$ cat src/rtl/riscv_pkg.sv
// Shared definitions for the fetch front end: reset/bubble constants, fetch FSM states
// and the {pc, inst} entry carried through the fetch buffer.
package riscv_pkg;

  localparam logic [31:0] RESET_PC_DEFAULT = 32'h0000_0000;
  localparam logic [31:0] BUBBLE_INST      = 32'h0000_0000;
  localparam logic [31:0] BUBBLE_PC        = 32'hffff_fffc;
  localparam logic [31:0] PC_STEP          = 32'd4;

  typedef enum logic [1:0] {
    BOOT = 2'd0,
    RUN  = 2'd1,
    DROP = 2'd2
  } fetch_state_e;

  typedef struct packed {
    logic [31:0] pc;
    logic [31:0] inst;
  } fetch_entry_t;

  // PC increment wraps naturally at 2^32.
  function automatic logic [31:0] next_pc(input logic [31:0] pc);
    return pc + PC_STEP;
  endfunction

endpackage

$ cat src/rtl/fetch_fifo.sv
// Small synchronous FIFO with flush, used as the fetch buffer (and later the decode queue).
// The head word is presented combinationally on rd_data.
module fetch_fifo #(
  parameter int DEPTH = 2,
  parameter int WIDTH = 64
) (
  input  logic                         clk,
  input  logic                         rst,
  input  logic                         flush,
  input  logic                         push,
  input  logic                         pop,
  input  logic [WIDTH-1:0]             wr_data,
  output logic [WIDTH-1:0]             rd_data,
  output logic [$clog2(DEPTH+1)-1:0]   count,
  output logic                         empty,
  output logic                         full
);

  localparam int AW = $clog2(DEPTH);
  localparam int CW = $clog2(DEPTH + 1);

  logic [WIDTH-1:0] mem [DEPTH];
  logic [AW-1:0]    rd_ptr;
  logic [AW-1:0]    wr_ptr;
  logic             do_push;
  logic             do_pop;

  assign empty   = (count == '0);
  assign full    = (count == CW'(DEPTH));
  assign do_pop  = pop && !empty;
  // A push into a full buffer is only taken when the head leaves in the same cycle.
  assign do_push = push && (!full || do_pop);
  assign rd_data = mem[rd_ptr];

  always_ff @(posedge clk) begin
    if (rst || flush) begin
      rd_ptr <= '0;
      wr_ptr <= '0;
      count  <= '0;
    end else begin
      if (do_push) wr_ptr <= wr_ptr + AW'(1);
      if (do_pop)  rd_ptr <= rd_ptr + AW'(1);
      count <= count + CW'(do_push) - CW'(do_pop);
    end
  end

  always_ff @(posedge clk) begin
    if (!rst && !flush && do_push) mem[wr_ptr] <= wr_data;
  end

endmodule

$ cat src/rtl/if_fetch_unit.sv
// IF stage: owns the PC, issues credit-limited requests to instruction memory, buffers
// in-order responses and discards the ones made stale by a redirect.
module if_fetch_unit
  import riscv_pkg::*;
#(
  parameter logic [31:0] RESET_PC = RESET_PC_DEFAULT,
  parameter int          FB_DEPTH = 2,
  parameter int          MAX_OUT  = 2
) (
  input  logic        clk_cpu,
  input  logic        rst_cpu,
  input  logic        redirect,
  input  logic [31:0] redirect_pc,
  input  logic        stop,
  output logic        imem_req,
  output logic [31:0] imem_addr,
  input  logic        imem_ready,
  input  logic        imem_rvalid,
  input  logic [31:0] imem_rdata,
  output logic [31:0] pc_if,
  output logic [31:0] inst_if,
  output logic        if_valid
);

  localparam int CW = $clog2(MAX_OUT + 1);
  localparam int FW = $clog2(FB_DEPTH + 1);

  fetch_state_e  state;
  fetch_state_e  state_next;
  logic [31:0]   fetch_pc;
  logic [31:0]   resp_pc;
  logic [CW-1:0] out_cnt;
  logic [CW-1:0] out_cnt_next;
  logic [CW-1:0] drop_cnt;
  logic [CW-1:0] drop_cnt_next;

  logic          active;
  logic          redirect_act;
  logic          resp_act;
  logic          transfer;
  logic          fifo_push;
  logic          fifo_pop;
  logic [FW-1:0] fifo_count;
  logic          fifo_empty;
  logic          fifo_full;
  fetch_entry_t  head;
  fetch_entry_t  wr_entry;

  assign imem_addr = fetch_pc;
  assign wr_entry  = '{pc: resp_pc, inst: imem_rdata};
  assign if_valid  = !fifo_empty;
  assign pc_if     = fifo_empty ? BUBBLE_PC   : head.pc;
  assign inst_if   = fifo_empty ? BUBBLE_INST : head.inst;

  always_ff @(posedge clk_cpu) begin
    if (rst_cpu) begin
      state    <= BOOT;
      fetch_pc <= RESET_PC;
      resp_pc  <= RESET_PC;
      out_cnt  <= '0;
      drop_cnt <= '0;
    end else begin
      state    <= state_next;
      out_cnt  <= out_cnt_next;
      drop_cnt <= drop_cnt_next;
      if (redirect_act) begin
        fetch_pc <= redirect_pc;
        resp_pc  <= redirect_pc;
      end else begin
        if (transfer)  fetch_pc <= next_pc(fetch_pc);
        if (fifo_push) resp_pc  <= next_pc(resp_pc);
      end
    end
  end

  // Credits count both words in flight and words already buffered, so every
  // accepted request is guaranteed a FIFO slot when its response returns.
  always_comb begin
    state_next    = state;
    active        = (state != BOOT);
    redirect_act  = redirect && active;
    resp_act      = imem_rvalid && active;
    imem_req      = active && !redirect
                    && ((int'(out_cnt) + int'(fifo_count)) < FB_DEPTH)
                    && (int'(out_cnt) < MAX_OUT);
    transfer      = imem_req && imem_ready;
    fifo_push     = resp_act && !redirect && (drop_cnt == '0);
    fifo_pop      = if_valid && !stop && !redirect;
    out_cnt_next  = out_cnt + CW'(transfer) - CW'(resp_act);
    drop_cnt_next = drop_cnt;

    if (redirect_act) begin
      drop_cnt_next = out_cnt_next;
    end else if (resp_act && (drop_cnt != '0)) begin
      drop_cnt_next = drop_cnt - CW'(1);
    end

    case (state)
      BOOT: state_next = RUN;
      RUN: begin
        if (redirect && (out_cnt_next != '0)) state_next = DROP;
      end
      DROP: begin
        if (drop_cnt_next == '0) state_next = RUN;
      end
      default: state_next = BOOT;
    endcase
  end

  fetch_fifo #(
    .DEPTH (FB_DEPTH),
    .WIDTH ($bits(fetch_entry_t))
  ) u_fifo (
    .clk     (clk_cpu),
    .rst     (rst_cpu),
    .flush   (redirect_act),
    .push    (fifo_push),
    .pop     (fifo_pop),
    .wr_data (wr_entry),
    .rd_data (head),
    .count   (fifo_count),
    .empty   (fifo_empty),
    .full    (fifo_full)
  );

  always_ff @(posedge clk_cpu) begin
    if (!rst_cpu) assert (!(fifo_push && fifo_full && !fifo_pop));
  end

endmodule
$ cat config.mk
export PLATFORM = asap7
export DESIGN_NAME = if_fetch_unit
export DESIGN_NICKNAME = d
export VERILOG_FILES = /design/src/rtl/riscv_pkg.sv /design/src/rtl/fetch_fifo.sv /design/src/rtl/if_fetch_unit.sv
export SDC_FILE = /design/constraint.sdc
export NUM_CORES = 1
export LEC_CHECK = 0
export BUFFER_PORTS_ARGS = -buffer_cell BUFx2_ASAP7_75t_R
export CAP_MARGIN = 20
export CORE_UTILIZATION = 45
export CORNER = BC
export CTS_BUF_LIST = BUFx2_ASAP7_75t_R BUFx4_ASAP7_75t_R BUFx8_ASAP7_75t_R
export CTS_CLUSTER_DIAMETER = 8
export CTS_CLUSTER_SIZE = 40
export DETAILED_ROUTE_END_ITERATION = 10
export GPL_ROUTABILITY_DRIVEN = 0
export GPL_TIMING_DRIVEN = 0
export MAX_ROUTING_LAYER = M5
export PLACE_DENSITY = 0.73
export SYNTH_ARGS = -nofsm -noshare
export SYNTH_HDL_FRONTEND = slang
export SYNTH_SLANG_ARGS = --single-unit
$ cat constraint.sdc
# times in ps, capacitances in fF
create_clock -name clk_cpu -period 430 [get_ports clk_cpu]
set_input_delay 43 -clock clk_cpu [delete_from_list [all_inputs] [get_ports clk_cpu]]
set_output_delay 43 -clock clk_cpu [all_outputs]
set_load 2 [all_outputs]
Word level (Yosys, flattened, before mapping)
Memories as Yosys holds them, arrays and structs flattened. A register that Yosys moved wholly into a read port is not among the register bits.
Index checks and enable logic that the tools add are counted.
{ "op_classes": {"reduce_logical": 34, "n_eq_ne": 5, "n_lt_le_gt_ge": 2, "addsub": 10, "n_mux": 15} }
{ "op_table": {"columns": ["operator", "count"], "rows": [
  ["$mux W32", 6],
  ["$add A32 B3 Y32 const B", 2],
  ["$logic_and A1 B1 Y1", 16],
  ["$reduce_bool A2 Y1", 5],
  ["$logic_not A2 Y1", 4],
  ["$mux W2", 4],
  ["$logic_not A1 Y1", 6],
  ["$pmux W2 S3", 1],
  ["$add A2 B1 Y2", 2],
  ["$eq A2 B2 Y1 const B", 2],
  ["$mux W1", 4],
  ["$ne A2 B2 Y1 const B", 2],
  ["$sub A2 B1 Y2", 2],
  ["$add A2 B2 Y3", 1],
  ["$lt A3 B2 Y1 const B", 1],
  ["$add A1 B1 Y1 const B", 2],
  ["$eq A2 B1 Y1 const B", 1],
  ["$logic_or A1 B1 Y1", 2],
  ["$lt A2 B2 Y1 const B", 1],
  ["$reduce_and A2 Y1", 1],
  ["$sub A2 B1 Y2 const B", 1]
]} }
{ "word_totals": {"ff_bits": 74, "mem_bits_rw": 128, "elab_cells": 75, "output_inout_bits": 98, "memories": 1} }
{ "memory_table": {"columns": ["name", "depth", "word_bits", "read_ports", "rd_ports_with_merged_regs", "wr", "line", "source"], "rows": [
  ["u_fifo.mem", 2, 64, 1, 1, 1, "fetch_fifo.sv:22", "logic [WIDTH-1:0] mem [DEPTH];"]
]} }

Logic depth before layout (Yosys ltp)
Gate-level depths: netlist of run 1.
{ "depth": {"word_depth": 11, "mapped_depth": 9} }

Cells and area by module
Synthesis of run 1 repeated with hierarchy kept, for this count alone.
{ "hier_totals": {"cells_unflattened": 1345, "hier_area_um2": 159.272} }
{ "modules_own_cells": {"columns": ["mod", "area_per_inst_um2", "cells_each", "instances", "seq_area_each_um2"], "rows": [
  ["fetch_fifo", 88.646, 729, 1, 38.783],
  ["if_fetch_unit", 70.626, 616, 1, 19.829]
]} }

Worst setup path after synthesis of run 1
No wires, ideal clock.
{ "synth_path": {"path_type": "reg2reg", "start": "reg fetch_pc[11] (netlist: imem_addr[11])", "end": "reg fetch_pc[30] (netlist: imem_addr[30])", "period_less_slack_ps": 241.0, "setup_ps": 15.4, "arrival_time_ps": 225.6, "path_stages_with_launch": 8, "path_slack_ps": 189.0, "cell_sequence": "DFFHQNx1 OR4x2 OR5x1 OR3x1 BUFx6f OR4x1 OA211x2 NOR2x2"} }
{ "synth_via": {"elab_chain_len": 3} }
{ "synth_lines": {"columns": ["item", "line", "source"], "rows": [
  ["from (decl)", "if_fetch_unit.sv:30", "logic [31:0] fetch_pc;"],
  ["from (signal assigned)", "if_fetch_unit.sv:67", "fetch_pc <= redirect_pc;"],
  ["from (signal assigned)", "if_fetch_unit.sv:70", "if (transfer) fetch_pc <= next_pc(fetch_pc);"],
  ["$add A32 B3 Y32", "riscv_pkg.sv:23", "return pc + PC_STEP;"],
  ["$mux W32", "if_fetch_unit.sv:70", null],
  ["$mux W32", "if_fetch_unit.sv:66", "if (redirect_act) begin"]
]} }
Every way passes these cells. The select of a mux whose other input is x is not followed.
A chain may end at the register's enable or synchronous reset.

Final worst setup path of run 1
{ "layout_path": {"start": "reg u_fifo.count[0]", "end": "out pc_if[28]"} }
{ "layout_via": {"elab_chain_len": 2} }
{ "layout_lines": {"columns": ["item", "line", "source"], "rows": [
  ["from (decl)", "fetch_fifo.sv:14", "output logic [$clog2(DEPTH+1)-1:0] count,"],
  ["from (signal assigned)", "fetch_fifo.sv:43", "count <= count + CW'(do_push) - CW'(do_pop);"],
  ["$logic_not A2 Y1", "fetch_fifo.sv:28", "assign empty = (count == '0);"],
  ["$mux W32", "if_fetch_unit.sv:52", "assign pc_if = fifo_empty ? BUBBLE_PC : head.pc;"],
  ["to (decl)", "if_fetch_unit.sv:20", "output logic [31:0] pc_if,"]
]} }
Every way passes these cells.

==> results.py, run 1 <==
metrics = {
    "run_status": {
        "status": "finished, final reports clean",
    },
    "detailed_routing": {
        "wl_mm": 3.54,
        "vias": 11400,
        "post_drt_wl_per_cell_um": 2.22,
        "vias_per_cell": 7.17,
        "drc_errors": 0,
        "ant_nets": 0,
        "drt_pre_antenna_iters": 4,
        "dr.first_iter.drc_count": 318,
    },
    "clock_tree": {
        "cts_htree_levels": 1,
        "cts_tree": "built",
        "cts_resized": 0,
        "cts_root_buf": "BUFx4",
        "clk_latency_ps": 70,
        "cts_sinks": 201,
        "clk_pin_slew_worst_paths_ps": 18,
        "ctsLongestPathBuffers": 3,
        "postCtsSetupBuffers": 0,
        "cts_buffers": 17,
    },
    "hold_path": {
        "hp-class": "in -> reg",
    },
    "power": {
        "clkPwrFrac_pct": 17.6,
        "switchingPower_mw": 0.937,
        "leakagePower_nw": 120,
        "intPower_mw": 1.89,
        "power_frac_comb_pct": 34.9,
        "ir_drop_uv": 3690,
        "powerDensity_nw_per_um2": 16000,
        "netSwitchingFraction_pct": 33.1,
        "seqPwrFrac_pct": 47.5,
    },
    "logic_synthesis": {
        "ys_warn_count": 1,
        "synthFlopType": "DFFHQNx1",
        "yosys-top-cells-area": "DFFHQNx1, AND2x2, AO21x1, NAND2x1, AOI21x1",
        "ys_top_cells_by_count": "DFFHQNx1, AND2x2, AO21x1, NAND2x1, INVx1",
        "syn_nets": 1248,
        "synth_cell_types": 42,
        "synth_top_cell_by_area": "DFFHQNx1",
        "synth_top_area_share_pct": 39.3,
        "synth-seq-cells": 201,
        "async_reset_ff_share_pct": 0,
        "yosysMostFrequentCell": "DFFHQNx1",
        "synth_area_per_cell_um2": 0.127,
        "syn_area_um2": 149,
        "yosysSeqAreaShare_pct": 39.3,
        "syn_inst": 1178,
    },
    "floorplan": {
        "rows": 67,
        "fp.dieH_um": 20.2,
        "die_x_um": 20.2,
        "die_area_um2": 409,
        "core_um2": 328,
        "num_io_pins": 168,
        "initial_core_util_pct": 45.5,
    },
    "setup_path": {
        "r2r_slack_ps": 173,
        "worstPathRequired_ps": 387,
        "timing_worst_setup_path_type": "reg -> out",
        "startpoint_type": "flop",
        "cp-end-kind": "output port",
        "cp_max_fo": 10,
        "arrival_ps": 250,
    },
    "global_routing": {
        "grt.m3_usage_pct": 20.4,
        "grt_pass1_wl_mm": 5.45,
        "m2_usage_pct": 25.5,
        "overflow": 0,
        "grt_max_degree": 23,
        "use_m4_pct": 2.05,
        "gr-usage-all-layers_pct": 13.4,
        "busiest_layer": "M2",
        "first_global_vias": 10600,
    },
    "placement": {
        "dp.cells": 1477,
        "portBuffers": 165,
        "placed_area_um2": 165,
        "dp_hpwl_mm": 2.59,
    },
    "timing": {
        "slew_headroom_pct": 81.9,
        "clock.fmax_mhz": 3410,
        "clock_skew_ps": 6.71,
        "worst_pin_slew_ps": 57.9,
        "slew_viol_final": 0,
        "tns_ps": 0,
        "finalHoldViolations": 0,
        "post-route-min-period_ps": 293,
        "rsz0062_at_grt": "false",
        "finalSetupViolCount": 0,
        "min_period_over_period_pct": 68.2,
    },
    "cells_and_area": {
        "drive_gt1_share_pct": 45.1,
        "n_fill_cell": 1714,
        "nets": 1520,
        "layoutNonFillerInstCount": 1594,
        "fin_area_um2": 177,
        "syn2layout_area_growth_pct": 18.6,
        "num_antenna_cells": 0,
    },
    "run": {
        "maxCapViolations": 0,
    },
}
## power by group through the flow
| stage | Combinational (mW) | Sequential, mW | Clock [mW] |
|---|---|---|---|
| 5_1_grt | 1.03 | 1.36 | 0.522 |
| 3_3_place_gp | 0.956 | 1.37 | 0 |
| 6_report | 0.986 | 1.34 | 0.498 |
| 3_5_place_dp | 0.963 | 1.37 | 0 |
| 4_1_cts | 0.984 | 1.34 | 0.502 |
| 2_1_floorplan | 0.824 | 1.35 | 0 |
## logic make-up (layout without fill, tap and decap cells)
kind of cell,count (synthesis),in the layout,share of synthesized area (%)
AOI/OAI and AO/OA,322,322,22.9
and+or+nand+nor,445,445,27.1
buffers and inverters,182,464,7.68
DFF,201,201,39.3
xor gates and xnor gates,28,28,3.05
## final timing paths
kind	depth (start not counted)	start	endpoint
max	5	u_fifo.count[0]	pc_if[28]
max reg2reg	8	state[1]	resp_pc[18]
min reg2reg	1	u_fifo.mem[0][55]	u_fifo.mem[0][55]
min	4	redirect_pc[9]	resp_pc[9]
## routing by layer
metal  part of all wire (%)  vias up  wire length [µm]
M4                      9.9      109               352
M7                        0        -                 0
M2                       41     6118              1440
M5                      2.9        0               102
M6                        0        0                 0
M1                        -     4499                 -
M3                       46      700              1650
## cell type report
class,count,area (µm²),share of cell area (%)
Buffer,90,7.42,4.19
Clock buffer,18,2.93,1.66
Clock inverter,11,2.51,1.42
Inverter,92,4.04,2.28
Multi-Input combinational cell,795,79.2,44.7
Sequential cell,201,58.6,33.1
Tap cell,134,3.91,2.21
Timing Repair Buffer,253,18.4,10.4
## registers in the layout, indices dropped and copies added, names as in the netlist, 2 cells and up, named ones only
signal / count
u_fifo.mem: 128
out_cnt: 2
u_fifo.count: 2
resp_pc: 31
state: 2
drop_cnt: 2
imem_addr: 31
## layout by cell type, fill, tap and decap left out, types with 6 or more instances in the layout
master    instances
AND2x2          131
AND3x1           28
AO21x1          114
AO221x1           6
AO32x1           12
AOI21x1          62
BUFx2           315
BUFx3            18
BUFx6f            6
BUFx8            15
DFFHQNx1        201
INVx1            91
NAND2x1         113
NOR2x1           59
OA211x2          49
OA21x2           49
OAI21x1          19
OR2x2            17
OR3x1            39
OR4x1            26
OR4x2             7
OR5x1            10
XNOR2x2          19
## repair_timing
| action | in CTS | in global routing |
|---|---|---|
| setup endpoints to repair | 0 | 0 |
| endpoints found under the hold margin | 86 | 8 |
| hold buffers | 81 | 7 |
## stage by stage
stage,hold WS [ps],total power [mW],setup WS (ps),utilization [%]
2_1_floorplan,34.0,2.17,189,-
3_3_place_gp,34.9,2.32,173,50.3
3_5_place_dp,35.8,2.34,174,50.3
4_1_cts,0.0653,2.83,137,53.8
5_1_grt,0.250,2.91,128,53.9
6_report,3.63,2.83,137,53.9
## worst max-delay path, stage by stage, from the launching register on
cell      delay (ps)
DFFHQNx1          55
NAND2x1           20
BUFx2             31
BUFx2             33
NAND2x1           19
BUFx2             18
No activity file was read; power rests on OpenSTA's default activity.
==> inputs of run 2 (changes only) <==
==> constraint.sdc (replaced) <==
# times in ps, capacitances in fF
create_clock -name clk_cpu -period 277 [get_ports clk_cpu]
set_input_delay 27.7 -clock clk_cpu [delete_from_list [all_inputs] [get_ports clk_cpu]]
set_output_delay 27.7 -clock clk_cpu [all_outputs]
set_load 2 [all_outputs]
==> run 2 against run 1 <==
Effect of this change:
- clock skew up 0.092 ps
- flip-flop and latch count unchanged
- non-clock buffer count up 80
- register-to-register slack worse by 160 ps
- via count up 2.8%
- first-iteration DRC count up 6.6%
- largest power group unchanged
==> results.py, run 2 (synthesis gave the netlist of run 1 again) <==
metrics = {
    "detailed_routing": {
        "drt_pre_antenna_iters": 4,
        "ant_nets": 0,
        "dr.first_iter.drc_count": 339,
        "vias": 11800,
        "vias_per_cell": 7.02,
        "wl_mm": 3.60,
        "drc_errors": 0,
        "post_drt_wl_per_cell_um": 2.15,
    },
    "setup_path": {
        "cp-end-kind": "output port",
        "arrival_ps": 238,
        "max_stage_delay_ps": 35,
        "path_cells": "BUFx2 > BUFx2 > BUFx2 > OA211x2 > BUFx2",
        "timing_worst_setup_path_type": "reg -> out",
        "crit_family": "buffers and inverters",
        "cp_max_fo": 10,
        "r2r_cells": 9,
        "cp.depth": 5,
        "slowest_stage": "DFFHQNx1",
        "crit_buf_inv": 4,
        "worstPathRequired_ps": 249,
        "startpoint_type": "flop",
        "crit_top_cell": "BUFx2",
    },
    "timing": {
        "tns_ps": 0,
        "finalSetupViolCount": 0,
        "min_period_over_period_pct": 95.8,
        "clock_skew_ps": 6.80,
        "slew_headroom_pct": 81.9,
        "post-route-min-period_ps": 265,
        "worst_pin_slew_ps": 58.0,
        "slew_viol_final": 0,
        "clock.fmax_mhz": 3770,
        "whs_ps": 2.15,
        "rsz0062_at_grt": "false",
        "finalHoldViolations": 0,
    },
    "power": {
        "seqPwrFrac_pct": 46.1,
        "powerDensity_nw_per_um2": 24700,
        "intPower_mw": 3.03,
        "leakagePower_nw": 124,
        "netSwitchingFraction_pct": 32.9,
        "switchingPower_mw": 1.49,
        "power_frac_comb_pct": 36.7,
        "ir_drop_uv": 6020,
        "total_power_mw": 4.52,
        "clkPwrFrac_pct": 17.1,
    },
    "floorplan": {
        "die_x_um": 20.2,
        "rows": 67,
        "die_area_um2": 409,
        "num_io_pins": 168,
        "fp.dieH_um": 20.2,
        "core_um2": 328,
        "initial_core_util_pct": 45.5,
    },
    "run": {
        "maxCapViolations": 0,
    },
    "placement": {
        "dp_hpwl_mm": 2.59,
        "placed_area_um2": 165,
        "portBuffers": 165,
    },
    "cells_and_area": {
        "syn2layout_area_growth_pct": 22.6,
        "ff_latch_area_um2": 58.6,
        "top_register": "u_fifo.mem",
        "largest_reg_flops": 128,
        "num_antenna_cells": 0,
        "layout_commonest_cell": "BUFx2",
        "n_fill_cell": 1722,
        "drive_gt1_share_pct": 48.1,
        "final_cell_mix": "BUFx2, DFFHQNx1, AND2x2",
        "nets": 1600,
        "fin_area_um2": 183,
        "multi_input_area_um2": 79.2,
    },
    "run_status": {
        "status": "finished, final reports clean",
    },
    "hold_path": {
        "hp-class": "in -> reg",
        "whs_path_depth": 4,
    },
    "clock_tree": {
        "ctsLongestPathBuffers": 3,
        "cts_htree_levels": 1,
        "cts_tree": "built",
        "clk_latency_ps": 70,
        "postCtsSetupBuffers": 0,
        "clk_pin_slew_worst_paths_ps": 18,
        "cts_buffers": 17,
        "cts_root_buf": "BUFx4",
        "cts_sinks": 201,
    },
    "global_routing": {
        "grt_max_degree": 23,
        "first_global_vias": 11000,
        "overflow": 0,
        "grt_pass1_wl_mm": 5.58,
        "gr-usage-all-layers_pct": 13.6,
    },
}
-- run 2: through the flow --
| stage | utilization, % | std cells | setup WS [ps] |
|---|---|---|---|
| 3_5_place_dp | 50.3 | 1477 | 21.6 |
| 2_1_floorplan | - | 1178 | 36.0 |
| 6_report | 55.7 | 1674 | 11.5 |
| 4_1_cts | 55.7 | 1673 | 2.86 |
| 3_3_place_gp | 50.3 | 1477 | 20.4 |
| 5_1_grt | 55.7 | 1674 | 2.05 |
-- run 2: final timing paths --
kind                     startpoint  slack (ps)                 to
hold reg to reg   u_fifo.mem[0][48]          36  u_fifo.mem[0][48]
setup reg to reg           state[1]          17  u_fifo.mem[0][22]
setup / recovery               flop          12        inst_if[12]
hold / removal                 stop           2    u_fifo.count[1]
-- run 2: metal layers --
| layer | GRT usage [%] | routed length [µm] |
|---|---|---|
| M2 | 25.6 | 1440 |
| M3 | 20.9 | 1680 |
| M4 | 2.15 | 372 |
| M5 | 2.13 | 112 |
| M6 | - | 0 |
| M7 | - | 0 |
-- run 2: area by class of cell --
| type | instances | share of cell area [%] |
|---|---|---|
| multi-input combinational | 795 | 43.3 |
| clock buffer | 18 | 1.60 |
| tap | 134 | 2.14 |
| timing repair buffer | 333 | 13.3 |
| inverter | 92 | 2.21 |
| buffer | 90 | 4.08 |
| clock inverter | 11 | 1.37 |
| sequential | 201 | 32.0 |
-- run 2: worst reg2reg max path, delay by kind of cell (launching register included) --
kind            cells  stage delay, ps
compound gates      1              19
simple gates        4             104
buf+inv             4              78
flops               1              49
-- run 2: power by group through the flow --
stage	Clock, mW	Combinational [mW]	Sequential, mW
global placement	0	1.48	2.12
floorplan	0	1.28	2.10
finish	0.774	1.66	2.08
detailed placement	0	1.50	2.13
global route	0.811	1.73	2.11
CTS	0.779	1.65	2.08
-- run 2: repair_timing --
item | 4_1_cts | 5_1_grt
endpoints found under the hold margin | 125 | 1
resized for setup | 1 | 3
endpoints found under the setup margin | 2 | 19
hold buffers | 167 | 1
cloned | 0 | 0
==> inputs of run 3 (changes only) <==
--- a/config.mk
+++ b/config.mk
@@ -17,6 +17,7 @@
 export GPL_TIMING_DRIVEN = 0
 export MAX_ROUTING_LAYER = M5
 export PLACE_DENSITY = 0.73
+export SETUP_SLACK_MARGIN = 40.0
 export SYNTH_ARGS = -nofsm -noshare
 export SYNTH_HDL_FRONTEND = slang
 export SYNTH_SLANG_ARGS = --single-unit
==> run 3 against run 2 <==
Effect of this change:
- critical path depth rose by 3
- power increased by 0.87%
- sequential power barely moved
- final cell count up 2.4%
- count of clock-buffer cells in the layout down 1
- first-iteration DRC count shrank 28%
- register-to-register slack better by 18 ps
- combinational power about the same
- maximum frequency is 9.6% higher
- clock power rose by 5.9%
- die area unchanged
- setup slack better by 23 ps
- critical endpoint is now imem_addr[25]
==> results.py, run 3 (synthesis gave the netlist of run 1 again) <==
metrics = {
    "cells_and_area": {
        "largest_reg_flops": 128,
        "fin_area_um2": 190,
        "layout_commonest_cell": "BUFx2",
        "utilization_pct": 57.8,
        "nets": 1640,
        "syn2layout_area_growth_pct": 27.0,
        "layoutNonFillerInstCount": 1714,
        "num_antenna_cells": 0,
        "drive_gt1_share_pct": 50.6,
        "top_register": "u_fifo.mem",
        "final_cell_mix": "BUFx2, DFFHQNx1, AND2x2",
        "n_fill_cell": 1632,
    },
    "setup_path": {
        "r2r_slack_ps": 35,
        "r2r_cells": 8,
        "critPathLaunch": "imem_addr[11]",
        "timing_worst_setup_path_type": "reg -> reg",
        "arrival_ps": 302,
        "r2r_start": "imem_addr[11]",
        "cp_max_fo": 6,
        "critPathCapture": "imem_addr[25]",
        "startpoint_type": "flop",
        "cp-end-kind": "flop",
        "worstPathRequired_ps": 337,
        "timing.rr.end": "imem_addr[25]",
    },
    "clock_tree": {
        "cts_htree_levels": 1,
        "clk_pin_slew_worst_paths_ps": 21,
        "cts_sinks": 201,
        "cts_tree": "built",
        "cts_buffers": 16,
        "ctsLongestPathBuffers": 3,
        "cts_root_buf": "BUFx4",
        "clk_latency_ps": 71,
    },
    "hold_path": {
        "hp-class": "in -> reg",
        "whs_path_depth": 5,
    },
    "detailed_routing": {
        "drc_errors": 0,
        "wl_m4_um": 359,
        "post_drt_wl_per_cell_um": 2.15,
        "vias": 12000,
        "ant_nets": 0,
        "wl_mm": 3.69,
        "drt_pre_antenna_iters": 4,
        "vias_per_cell": 7.03,
        "m3WireLength_mm": 1.76,
        "dr.first_iter.drc_count": 243,
        "m2_length_mm": 1.47,
    },
    "global_routing": {
        "grt_max_degree": 29,
        "overflow": 0,
        "gr-usage-all-layers_pct": 14.0,
        "first_global_vias": 11100,
        "grt_pass1_wl_mm": 5.72,
    },
    "floorplan": {
        "num_io_pins": 168,
        "die_x_um": 20.2,
        "core_um2": 328,
        "die_area_um2": 409,
        "fp.dieH_um": 20.2,
        "rows": 67,
        "initial_core_util_pct": 45.5,
    },
    "timing": {
        "worst_pin_slew_ps": 60.0,
        "finalHoldViolations": 0,
        "slew_headroom_pct": 81.2,
        "clock_skew_ps": 5.85,
        "rsz0062_at_grt": "true",
        "post-route-min-period_ps": 242,
        "tns_ps": 0,
        "finalSetupViolCount": 0,
        "slew_viol_final": 0,
        "fin_ws_ps": 34.9,
        "min_period_over_period_pct": 87.4,
        "clock.fmax_mhz": 4130,
    },
    "power": {
        "netSwitchingFraction_pct": 33.6,
        "power_frac_comb_pct": 36.4,
        "leakagePower_nw": 134,
        "intPower_mw": 3.02,
        "switchingPower_mw": 1.53,
        "powerDensity_nw_per_um2": 24000,
        "ir_drop_uv": 6790,
        "clkPwrFrac_pct": 18.0,
        "seqPwrFrac_pct": 45.6,
    },
    "placement": {
        "portBuffers": 165,
        "placed_area_um2": 165,
        "place_worst_setup_slack_ps": 27.2,
        "dp_hpwl_mm": 2.57,
        "dp.cells": 1477,
    },
    "run_status": {
        "status": "finished, final reports clean",
    },
    "run": {
        "maxCapViolations": 0,
    },
}
==> run 3: changes by cell type in the layout (fill, tap and decap cells not counted), sizes merged <==
cell	delta
BUF	+40
INV	-2
CKINVDC	+2
==> run 3: worst min-delay path by stage <==
stage | startpoint | end | slack, ps
final | redirect_pc[24] | resp_pc[24] | 3
after global placement | u_fifo.mem[0][60] | u_fifo.mem[0][60] | 35
after floorplan | redirect_pc[22] | resp_pc[22] | 30
after global routing | redirect_pc[13] | imem_addr[13] | -0.1
after detailed placement | u_fifo.mem[0][60] | u_fifo.mem[0][60] | 35
after CTS | redirect_pc[13] | imem_addr[13] | 0.3
==> run 3: repair_timing <==
action / CTS / global route
resized for setup: 60 / 26
hold endpoints to repair: 126 / 1
setup buffers: 25 / 14
pin swaps: 13 / 18
cloned: 1 / 0
setup endpoints to repair: 152 / 168
hold buffers: 168 / 1
==> run 3: stage by stage <==
step	hold WS, ps	total power, mW
after floorplan	30.3	3.38
after global placement	34.9	3.61
after detailed placement	35.2	3.62
after CTS	0.316	4.52
after global routing	-0.145	4.68
final	3.27	4.55
==> run 3: per-layer routing <==
metal	up-vias	part of all wire, %	global-route usage [%]
M1	4737	-	-
M2	6420	40	26.0
M3	772	48	21.7
M4	114	9.7	2.30
M5	0	2.6	1.97
M6	0	0	-
M7	-	0	-
==> run 3: power by group through the flow <==
stage               logic (mW)  clock network (mW)  registers [mW]
floorplan                 1.28                   0            2.10
global placement          1.48                   0            2.12
detailed placement        1.49                   0            2.13
CTS                       1.62               0.824            2.07
global route              1.72               0.857            2.10
finish                    1.66               0.820            2.08
==> run 3: cell type report <==
class | count | area (µm²) | share of cell area [%]
repair buffers | 374 | 27.9 | 14.7
well taps | 134 | 3.91 | 2.06
multi-input cells | 795 | 79.8 | 42.1
inverters | 92 | 4.05 | 2.14
flip-flops and latches | 201 | 58.8 | 31.0
clock inverters | 11 | 3.37 | 1.78
clock buffers | 17 | 2.76 | 1.45
plain buffers | 90 | 9.01 | 4.75
==> run 3: worst max-delay path: stages, from the launching register on <==
cell      delay [ps]
DFFHQNx2          47
OR4x2             38
OR5x1             41
OR3x1             25
BUFx6f            15
BUFx2             18
OAI21x1            9
AND4x1            23
OA21x2            15
